--- src/rtl/vedic_mac_acc16.sv ---
// vedic_mac_acc16: streaming 16x16 unsigned multiply-accumulate over framed beats.
// Pipeline: S1 operand register -> S2 Vedic product register -> S3 accumulator.
// Optional build macro MAC_SATURATE_EN: on accumulator carry-out, clamp to all-ones
// for the rest of the frame instead of wrapping.
`timescale 1ns/1ps
module vedic_mac_acc16 #(
  parameter int ACC_W = 40,
  parameter int CNT_W = 16
) (
  input  logic             clk,
  input  logic             rst_n,
  input  logic             in_valid,
  output logic             in_ready,
  input  logic [15:0]      in_a,
  input  logic [15:0]      in_b,
  input  logic             in_last,
  output logic             out_valid,
  input  logic             out_ready,
  output logic [ACC_W-1:0] out_acc,
  output logic [CNT_W-1:0] out_cnt,
  output logic             out_ovf
);

  // Urdhva-Tiryagbhyam 2x2 cell: vertical and crosswise partial products.
  function automatic logic [3:0] vm2(input logic [1:0] a, input logic [1:0] b);
    logic hi, x0, x1;
    hi = a[1] & b[1];
    x0 = a[1] & b[0];
    x1 = a[0] & b[1];
    return {hi & (x0 & x1), hi ^ (x0 & x1), x0 ^ x1, a[0] & b[0]};
  endfunction

  function automatic logic [7:0] vm4(input logic [3:0] a, input logic [3:0] b);
    logic [3:0] q0, q1, q2, q3;
    q0 = vm2(a[1:0], b[1:0]);
    q1 = vm2(a[3:2], b[1:0]);
    q2 = vm2(a[1:0], b[3:2]);
    q3 = vm2(a[3:2], b[3:2]);
    return {4'b0, q0} + {2'b0, q1, 2'b0} + {2'b0, q2, 2'b0} + {q3, 4'b0};
  endfunction

  function automatic logic [15:0] vm8(input logic [7:0] a, input logic [7:0] b);
    logic [7:0] q0, q1, q2, q3;
    q0 = vm4(a[3:0], b[3:0]);
    q1 = vm4(a[7:4], b[3:0]);
    q2 = vm4(a[3:0], b[7:4]);
    q3 = vm4(a[7:4], b[7:4]);
    return {8'b0, q0} + {4'b0, q1, 4'b0} + {4'b0, q2, 4'b0} + {q3, 8'b0};
  endfunction

  function automatic logic [31:0] vm16(input logic [15:0] a, input logic [15:0] b);
    logic [15:0] q0, q1, q2, q3;
    q0 = vm8(a[7:0],  b[7:0]);
    q1 = vm8(a[15:8], b[7:0]);
    q2 = vm8(a[7:0],  b[15:8]);
    q3 = vm8(a[15:8], b[15:8]);
    return {16'b0, q0} + {8'b0, q1, 8'b0} + {8'b0, q2, 8'b0} + {q3, 16'b0};
  endfunction

  logic             en;
  logic             s1_v, s1_last;
  logic [15:0]      s1_a, s1_b;
  logic             s2_v, s2_last;
  logic [31:0]      s2_p;
  logic [ACC_W-1:0] acc;
  logic [CNT_W-1:0] cnt;
  logic             ovf;

  logic [ACC_W:0]   sum;
  logic [ACC_W-1:0] acc_nxt;
  logic [CNT_W-1:0] cnt_nxt;
  logic             ovf_nxt;

  // The whole pipeline freezes only while a finished result is refused downstream.
  assign en       = !(out_valid && !out_ready);
  assign in_ready = en;

  // Next accumulator value for the beat sitting in S2; the extra sum bit is the carry-out.
  always_comb begin
    sum     = {1'b0, acc} + (ACC_W+1)'(s2_p);
    ovf_nxt = ovf | sum[ACC_W];
`ifdef MAC_SATURATE_EN
    acc_nxt = ovf_nxt ? {ACC_W{1'b1}} : sum[ACC_W-1:0];
`else
    acc_nxt = sum[ACC_W-1:0];
`endif
    cnt_nxt = cnt + CNT_W'(1);
  end

  // S1 operand capture and S2 product register, valid/last flags travel with the data.
  always_ff @(posedge clk or negedge rst_n) begin
    if (!rst_n) begin
      s1_v    <= 1'b0;
      s1_last <= 1'b0;
      s1_a    <= '0;
      s1_b    <= '0;
      s2_v    <= 1'b0;
      s2_last <= 1'b0;
      s2_p    <= '0;
    end else if (en) begin
      s1_v    <= in_valid;
      s1_last <= in_last;
      s1_a    <= in_a;
      s1_b    <= in_b;
      s2_v    <= s1_v;
      s2_last <= s1_last;
      s2_p    <= vm16(s1_a, s1_b);
    end
  end

  // S3 accumulate; a last beat publishes the frame result and clears the running state.
  always_ff @(posedge clk or negedge rst_n) begin
    if (!rst_n) begin
      acc       <= '0;
      cnt       <= '0;
      ovf       <= 1'b0;
      out_valid <= 1'b0;
      out_acc   <= '0;
      out_cnt   <= '0;
      out_ovf   <= 1'b0;
    end else if (en) begin
      if (s2_v) begin
        if (s2_last) begin
          out_acc <= acc_nxt;
          out_cnt <= cnt_nxt;
          out_ovf <= ovf_nxt;
          acc     <= '0;
          cnt     <= '0;
          ovf     <= 1'b0;
        end else begin
          acc     <= acc_nxt;
          cnt     <= cnt_nxt;
          ovf     <= ovf_nxt;
        end
      end
      // With en high any pending result is being taken, so only a new completion keeps it set.
      out_valid <= s2_v && s2_last;
    end
  end

endmodule
--- config.mk ---
export PLATFORM = asap7
export DESIGN_NAME = vedic_mac_acc16
export DESIGN_NICKNAME = d
export VERILOG_FILES = /design/src/rtl/vedic_mac_acc16.sv
export SDC_FILE = /design/constraint.sdc
export NUM_CORES = 1
export LEC_CHECK = 0
export ABC_AREA = 1
export BUFFER_PORTS_ARGS = -buffer_cell BUFx2_ASAP7_75t_R
export CAP_MARGIN = 40
export CORE_ASPECT_RATIO = 0.8
export CORE_UTILIZATION = 31
export CORNER = WC
export DETAILED_ROUTE_END_ITERATION = 7
export GPL_TIMING_DRIVEN = 0
export MAX_ROUTING_LAYER = M5
export PLACE_DENSITY = 0.51
export SYNTH_ARGS = -nofsm -noshare
export SYNTH_HDL_FRONTEND = slang
export SYNTH_SLANG_ARGS = --single-unit
--- constraint.sdc ---
# times in ps, capacitances in fF
create_clock -name clk -period 3950 [get_ports clk]
set_input_delay 790 -clock clk [delete_from_list [all_inputs] [get_ports clk]]
set_output_delay 790 -clock clk [all_outputs]
set_load 1 [all_outputs]
==> reports/metrics.cfg, run 1 <==
[global_routing]
grt_pass1_vias=17900
grt_overflow=0
grt_pass1_wl_mm=10.5
grt_max_degree=63
track_usage_pct=10.9

[critical_path]
timing.rr.start=s1_a[2]$_DFFE_PN0N_
cp.arrival_ps=1160
worstSetupEndpointType=primary output
crit_path_start=out_ready
rr_endpoint=s2_p[28]$_DFFE_PN0N_
reg2reg_slack_ps=2216
crit_fanout=10
critPathRequiredTime_ps=3160
worstSetupStartpointType=input pin
worstSetupPathType=in -> out
reg2reg_depth=36

[floorplan]
die-area_mm2=0.00102
chipHeight_um=28.8
fp.dieW_um=35.5
boundaryPins=96
fp.coreArea_um2=886
initial_utilization_pct=31.4
placementRows=98

[detailed_routing]
route.detailed.drc=0
finalWirelength_mm=6.96
first_pass_iters=4
viasPerCell=7.00
ant_nets=0
dr_total_vias=19300
drt-initial-drc-count=317
post_drt_wl_per_cell_um=2.52

[sta]
setup_viol=0
timing.fmax_mhz=513
slew_headroom_pct=38.5
slew_violations=0
rsz0062_at_grt=no
skew_ps=11.4
period_share_pct=49.4
finalHoldViolCount=0
fin_tns_setup_ps=0
fin_crit_ps=1950
tightest_slew_ps=197

[hold_path]
hold_path.startpoint=cnt[15]$_DFFE_PN0P_
hold_end=cnt[15]$_DFFE_PN0P_
hold_class=reg -> reg
hold_depth=1

[yosys]
ys_ff_latch=183
synth.top_cells.by_area=DFFASRHQNx1 25%, XOR2x2 14%, NOR2x1 12%, FAx1 10%, INVx1 5.7%
synth.avg_cell_area_um2=0.126
synth_ff_type=DFFASRHQNx1
synthCells=2203
ys_types=39
synth_top_cell_area_share_pct=24.9
ys_seq_area_share_pct=24.9
synth_area_um2=278
synth-async-reset-ratio_pct=100
ys_warn_count=1
yosysTopAreaCell=DFFASRHQNx1

[place]
gp_congestion=0.658
dp_hpwl_mm=5.70
port_buffers=95

[cts]
cts_buffers=17
cts_tree=done
post-cts-setup-buffers=0
cts_sinks=183
root_buffer=BUFx8
cts_hold_buf=0
cts_resized=0
path_clk_slew_ps=23
clk_path_buf_depth=2
htree_levels=4
clock_latency_ps=125

[run]
cap_violations=0

[finish]
nets=2678
syn_to_final_growth_pct=11.5
drive_gt1_share_pct=29.5
diodes=0
nFillCells=4300

[run_status]
status=completed

## worst max-delay path, stage by stage
cell and delay (ps):
BUFx2 35, NOR2x1 43, INVx1 54, BUFx2 80, BUFx2 88, BUFx2 54
## cells by family (layout without fill, tap and decap cells)
family | count (synthesis) | count (layout) | share of synthesized area [%]
simple gates | 687 | 687 | 22.0
flops | 183 | 183 | 24.9
compound gates | 411 | 411 | 16.3
other cells | 1 | 183 | 0.0157
fa+ha+maj | 174 | 174 | 11.8
buf+inv | 458 | 588 | 8.33
xor+xnor | 289 | 289 | 16.7
## how the worst max path moves through the flow
| stage | to | cells past startpoint |
|---|---|---|
| after floorplan | in_ready | 4 |
| after detailed placement | in_ready | 6 |
| after global routing | in_ready | 6 |
| after CTS | in_ready | 6 |
| final | in_ready | 6 |
| after global placement | in_ready | 6 |
## cells in the mapped netlist, drive strengths merged, types with 5 or more instances
cell type,n
INV,365
XNOR2,39
OR2,5
AND3,31
MAJ,35
AO22,30
XOR2,250
NOR2,368
FA,139
OA211,18
AO21,167
AOI221,5
AOI21,55
AO221,14
OAI21,61
NAND2,85
DFFASRHQN,183
NAND3,11
OR3,34
OAI22,32
BUF,93
AND2,149
OA21,20
## layer usage
metal / share of wire (%) / track usage (%) / vias to the layer above / wire (um)
M1: - / - / 6957 / -
M2: 44 / 21.3 / 11400 / 3070
M3: 47 / 16.1 / 862 / 3260
M4: 7.2 / 1.92 / 103 / 503
M5: 1.8 / 1.48 / 0 / 128
M6: 0 / - / 0 / 0
M7: 0 / - / - / 0
## layout make-up
class                      instances  area (um2)  share of cell area [%]
multi-input combinational       1561         186                    59.9
sequential                       183        69.4                    22.3
inverter                         365        16.0                    5.15
timing repair buffer              98        8.34                    2.69
tie                              183        8.00                    2.58
buffer                            93        7.20                    2.32
tap                              246        7.17                    2.31
clock buffer                      22        6.20                    2.00
clock inverter                    10        2.30                   0.742
## state kept, by name, indices dropped and copies added (netlist names)
signal     cells
s1_v           1
out_acc       40
out_valid      1
s1_b          16
acc           40
out_cnt       16
s2_v           1
out_ovf        1
s1_last        1
s2_last        1
ovf            1
s1_a          16
s2_p          32
cnt           16
## cells in the final DEF (no fill, tap or decap), drive strengths merged
master / synthesis / routed
OR4: 1 / 1
NAND2: 85 / 85
OA22: 1 / 1
XNOR2: 39 / 39
AND2: 149 / 149
NOR2: 368 / 368
OAI21: 61 / 61
OR2: 5 / 5
FA: 139 / 139
OA21: 20 / 20
AND3: 31 / 31
AO21: 167 / 167
NAND3: 11 / 11
AOI211: 2 / 2
MAJ: 35 / 35
AOI221: 5 / 5
OAI22: 32 / 32
DFFASRHQN: 183 / 183
CKINVDC: 0 / 5
AOI21: 55 / 55
INV: 365 / 370
NOR3: 1 / 1
TIEHI: 1 / 183
BUF: 93 / 213
OR3: 34 / 34
OA211: 18 / 18
AO22: 30 / 30
XOR2: 250 / 250
AO221: 14 / 14
AND4: 2 / 2
AOI22: 4 / 4
AO32: 2 / 2
## stage by stage
stage                     setup slack [ps]  hold slack (ps)  instance area [um2]  utilization (%)  std cells
after floorplan                       2166             85.4                  286                -       2385
after global placement                1997             88.3                  300             33.9       2726
after detailed placement              1996             89.1                  302             34.1       2729
after CTS                             1996             88.9                  310             35.0       2761
after global routing                  1980             90.4                  310             35.0       2761
final                                 2000             88.9                  310             35.0       2761
Power of run 1 is not shown: default switching activity piles up to over one toggle a cycle in this logic, so the estimate is an artifact.
==> run 2, diff against run 1 <==
--- a/config.mk
+++ b/config.mk
@@ -14,7 +14,7 @@
 export DETAILED_ROUTE_END_ITERATION = 7
 export GPL_TIMING_DRIVEN = 0
 export MAX_ROUTING_LAYER = M5
-export PLACE_DENSITY = 0.51
+export PLACE_DENSITY = 0.53
 export SYNTH_ARGS = -nofsm -noshare
 export SYNTH_HDL_FRONTEND = slang
 export SYNTH_SLANG_ARGS = --single-unit
==> constraint.sdc (replaced) <==
# times in ps, capacitances in fF
create_clock -name clk -period 1760 [get_ports clk]
set_input_delay 352 -clock clk [delete_from_list [all_inputs] [get_ports clk]]
set_output_delay 352 -clock clk [all_outputs]
set_load 1 [all_outputs]
==> reports/metrics.cfg, run 2 (synthesis results as in run 1) <==
[run_status]
status=completed

[finish]
regArea_um2=69.4  ; unchanged
final_cell_mix=367 x NOR2x1, 363 x INVx1, 248 x XOR2x2
drive_gt1_share_pct=29.7  ; +0.14 points
nets=2683  ; +0.19%
final_common_cell=NOR2x1
reg.largest.list=acc x40, out_acc x40, s2_p x32
nFillCells=4339  ; +0.91%
syn_to_final_growth_pct=11.9
multiInputGateArea_um2=186  ; unchanged
diodes=0  ; unchanged

[cts]
root_buffer=BUFx8
cts_buffers=17  ; unchanged
clock_latency_ps=138  ; +13 ps
cts_sinks=183  ; unchanged
path_clk_slew_ps=28  ; +5 ps
cts_hold_buf=0  ; unchanged
cts_tree=done
htree_levels=4  ; unchanged
clk_path_buf_depth=2  ; unchanged

[floorplan]
fp.coreArea_um2=886  ; unchanged
placementRows=98  ; unchanged
chipHeight_um=28.8  ; unchanged
initial_utilization_pct=31.4  ; unchanged
boundaryPins=96  ; unchanged
fp.dieW_um=35.5  ; unchanged
die-area_mm2=0.00102  ; unchanged

[sta]
fin_tns_setup_ps=0  ; unchanged
slew_violations=0  ; unchanged
period_share_pct=96.0
finalHoldViolCount=0  ; unchanged
timing.fmax_mhz=592
rsz0062_at_grt=no
skew_ps=30.8  ; +19.4 ps
setup_viol=0  ; unchanged
slew_headroom_pct=37.5  ; -0.92 points
tightest_slew_ps=200  ; +2.95 ps
fin_crit_ps=1689

[detailed_routing]
post_drt_wl_per_cell_um=2.49  ; -1.1%
dr_wl_m4_um=463  ; -8.0%
drt-initial-drc-count=446  ; +41%
m3_wirelength_mm=3.40  ; +4.4%
first_pass_iters=6  ; +2
viasPerCell=6.95  ; -0.72%
finalWirelength_mm=6.89  ; -0.95%
ant_nets=0  ; unchanged
route.detailed.drc=0  ; unchanged
wl_m2_mm=2.93  ; -4.6%
dr_total_vias=19200  ; -0.54%

[place]
dp_hpwl_mm=5.65  ; -0.87%
port_buffers=95  ; unchanged
gp_congestion=0.667  ; +1.3%

[global_routing]
grt_max_degree=64  ; +1.6%
grt_pass1_wl_mm=10.4  ; -0.36%
track_usage_pct=10.7  ; -0.16 points
grt_overflow=0  ; unchanged
grt_pass1_vias=18100  ; +1.3%

[critical_path]
path_buf_inv=6  ; +1
crit_top_cell=FAx1
worstSetupPathType=reg -> reg
cp.arrival_ps=1770  ; +610 ps
crit_slowest_cell=FAx1
worstSetupEndpointType=register
crit_fanout=10  ; unchanged
slowest_delay_ps=128  ; +40 ps
critPathRequiredTime_ps=1841  ; -1319 ps
worstSetupStartpointType=register
worst_path_dominant_cell_family=adder cells

[run]
cap_violations=0  ; unchanged

[hold_path]
hold_class=reg -> reg

## run 2: changes by cell type in the layout (fill, tap and decap cells not counted)
cell | previous run | this run
INVx8 | 3 | 1
CKINVDCx10 | 1 | 4
INVx3 | 0 | 1
INVx5 | 0 | 2
BUFx2 | 185 | 183
CKINVDCx5p33 | 3 | 0
BUFx10 | 4 | 0
BUFx3 | 0 | 6
CKINVDCx6p67 | 0 | 4
## run 2: metrics by stage
step           hold WS (ps)  area (um2)  setup slack [ps]  std cells  util, %
3_5_place_dp           91.1         302              53.7       2729     34.1
6_report               91.1         311              70.6       2766     35.2
2_1_floorplan          85.4         286               213       2385        -
4_1_cts                90.8         311              39.6       2761     35.1
5_1_grt                92.0         311             0.954       2766     35.2
3_3_place_gp           87.8         300              54.3       2726     33.9
## run 2: what timing repair did
action,CTS,global route
endpoints found under the setup margin,0,8
gates resized for setup,0,3
setup buffers,0,5
## run 2: cell type report
class	count	area share, %
inverter	365	5.14
buffer	93	2.33
clock buffer	17	1.70
clock inverter	15	1.21
sequential	183	22.3
tap	246	2.30
timing repair buffer	103	2.81
tie	183	2.57
multi-input combinational	1561	59.7
## run 2: per-layer routing
metal | vias up | global-route usage (%) | share of wire, %
M6 | 0 | - | 0
M4 | 110 | 1.74 | 6.7
M5 | 0 | 1.07 | 1.4
M3 | 852 | 16.9 | 49
M7 | - | - | 0
M1 | 6965 | - | -
M2 | 11300 | 20.3 | 42
## run 2: worst paths after layout
| check | slack, ps | endpoint | from | depth (start not counted) |
|---|---|---|---|---|
| hold / removal | 91 | cnt[15]$_DFFE_PN0P_ | cnt[15]$_DFFE_PN0P_ | 1 |
| hold reg to reg | 91 | cnt[15]$_DFFE_PN0P_ | cnt[15]$_DFFE_PN0P_ | 1 |
| setup / recovery | 71 | s2_p[28]$_DFFE_PN0N_ | s1_b[0]$_DFFE_PN0N_ | 32 |
| min in group asynchronous | 218 | s1_b[4]$_DFFE_PN0N_ | rst_n | 1 |
| setup reg to reg | 71 | s2_p[28]$_DFFE_PN0N_ | s1_b[0]$_DFFE_PN0N_ | 32 |
| max in group asynchronous | 1325 | acc[18]$_DFFE_PN0P_ | rst_n | 3 |
Power of run 2 is left out for the same reason.
==> run 3, diff against run 2 <==
--- a/config.mk
+++ b/config.mk
@@ -9,12 +9,12 @@
 export BUFFER_PORTS_ARGS = -buffer_cell BUFx2_ASAP7_75t_R
 export CAP_MARGIN = 40
 export CORE_ASPECT_RATIO = 0.8
-export CORE_UTILIZATION = 31
+export CORE_UTILIZATION = 45
 export CORNER = WC
 export DETAILED_ROUTE_END_ITERATION = 7
 export GPL_TIMING_DRIVEN = 0
 export MAX_ROUTING_LAYER = M5
-export PLACE_DENSITY = 0.53
+export PLACE_DENSITY = 0.69
 export SYNTH_ARGS = -nofsm -noshare
 export SYNTH_HDL_FRONTEND = slang
 export SYNTH_SLANG_ARGS = --single-unit
==> reports/metrics.cfg, run 3 (synthesis results as in run 1) <==
[critical_path]
crit_path_start=s1_a[6]$_DFFE_PN0N_
timing.rr.start=s1_a[6]$_DFFE_PN0N_
cp.arrival_ps=1790  ; +19 ps
worstSetupEndpointType=register
worstSetupStartpointType=register
critPathRequiredTime_ps=1843  ; +2 ps
worstSetupPathType=reg -> reg
crit_fanout=10  ; unchanged
crit_top_cell=FAx1
slowest_delay_ps=132  ; +5 ps
crit_slowest_cell=FAx1

[finish]
nFillCells=3142  ; -28%
syn_to_final_growth_pct=11.0
final_cell_mix=367 x NOR2x1, 363 x INVx1, 248 x XOR2x2
diodes=0  ; unchanged
final_common_cell=NOR2x1
regArea_um2=69.4  ; unchanged
drive_gt1_share_pct=29.7  ; about the same
reg.largest.list=acc x40, out_acc x40, s2_p x32
multiInputGateArea_um2=186  ; unchanged
nets=2682  ; -0.037%

[detailed_routing]
highest_layer=M5
viasPerCell=7.11  ; +2.3%
dr_wl_m4_um=778  ; +68%
ant_nets=0  ; unchanged
m3_wirelength_mm=2.99  ; -12%
wl_m2_mm=2.48  ; -15%
post_drt_wl_per_cell_um=2.33  ; -6.3%
dr_total_vias=19400  ; +0.81%
first_pass_iters=4  ; -2
route.detailed.drc=0  ; unchanged
drt-initial-drc-count=394  ; -12%
finalWirelength_mm=6.36  ; -7.7%

[cts]
clk_path_buf_depth=2  ; unchanged
cts_buffers=17  ; unchanged
root_buffer=BUFx8
cts_tree=done
clock_latency_ps=126  ; -12 ps
path_clk_slew_ps=24  ; -4 ps
htree_levels=4  ; unchanged
cts_hold_buf=0  ; unchanged
cts_sinks=183  ; unchanged

[sta]
skew_ps=16.4  ; -14.3 ps
setup_viol=0  ; unchanged
finalHoldViolCount=0  ; unchanged
slew_violations=0  ; unchanged
timing.fmax_mhz=586  ; -1.0%
rsz0062_at_grt=no
tightest_slew_ps=207  ; +6.82 ps
slew_headroom_pct=35.4  ; -2.1 points
fin_crit_ps=1707  ; +17.4 ps
period_share_pct=97.0  ; +0.99 points
fin_tns_setup_ps=0  ; unchanged

[floorplan]
initial_utilization_pct=45.3  ; +14 points
chipHeight_um=24.2  ; -16%
fp.dieW_um=29.8  ; -16%
boundaryPins=96  ; unchanged
fp.coreArea_um2=615  ; -31%
die-area_um2=723  ; -29%
placementRows=82  ; -16%

[global_routing]
grt_pass1_vias=17900  ; -1.2%
track_usage_pct=14.1  ; +3.4 points
grt_pass1_wl_mm=9.73  ; -6.7%
grt_max_degree=65  ; +1.6%
grt_overflow=0  ; unchanged

[run]
cap_violations=0  ; unchanged

[place]
port_buffers=95  ; unchanged
gp_congestion=0.717  ; +7.4%
dp_hpwl_mm=5.21  ; -7.8%

[hold_path]
hold_class=reg -> reg
hold_path.startpoint=cnt[15]$_DFFE_PN0P_

[run_status]
status=completed

-- run 3: critical path: cells and delay by family, from the launching register on --
kind / cells / cell delay (ps)
fa+ha+maj: 5 / 527
simple gates: 9 / 306
flops: 1 / 126
buf+inv: 3 / 156
compound gates: 9 / 336
xor+xnor: 3 / 205
-- run 3: layout make-up --
class / instances / share of cell area (%)
sequential: 183 / 22.4
inverter: 365 / 5.17
clock inverter: 13 / 0.882
tie: 183 / 2.59
buffer: 93 / 2.34
tap: 206 / 1.94
timing repair buffer: 102 / 2.69
clock buffer: 19 / 1.84
multi-input combinational: 1561 / 60.1
-- run 3: metrics by stage --
| stage | hold slack (ps) | instance area, um2 | worst slack [ps] | instances | utilization, % |
|---|---|---|---|---|---|
| 2_1_floorplan | 85.4 | 286 | 213 | 2385 | - |
| 3_3_place_gp | 88.0 | 299 | 46.2 | 2686 | 48.7 |
| 3_5_place_dp | 88.9 | 300 | 32.8 | 2688 | 48.9 |
| 4_1_cts | 88.9 | 309 | 27.1 | 2720 | 50.2 |
| 5_1_grt | 93.1 | 309 | 3.40 | 2725 | 50.3 |
| 6_report | 89.1 | 309 | 53.3 | 2725 | 50.3 |
-- run 3: what timing repair did --
item,CTS,global route
resized for setup,0,3
endpoints found under the setup margin,0,7
setup buffers,0,5
hold endpoints to repair,0,0
-- run 3: worst paths after layout --
kind                                      endpoint  slack [ps]  cells past startpoint
min reg2reg                    cnt[15]$_DFFE_PN0P_          89                      1
max in group asynchronous      s1_a[5]$_DFFE_PN0N_        1282                      3
min                            cnt[15]$_DFFE_PN0P_          89                      1
max reg2reg                   s2_p[28]$_DFFE_PN0N_          53                     29
min in group asynchronous  out_acc[39]$_DFFE_PN0P_         238                      1
max                           s2_p[28]$_DFFE_PN0N_          53                     29
-- run 3: routing by layer --
layer,up-vias,GRT usage (%)
M6,0,-
M2,11100,26.8
M3,1199,20.8
M4,97,3.46
M5,0,1.82
M7,-,-
M1,6963,-
Power of run 3 is left out for the same reason.
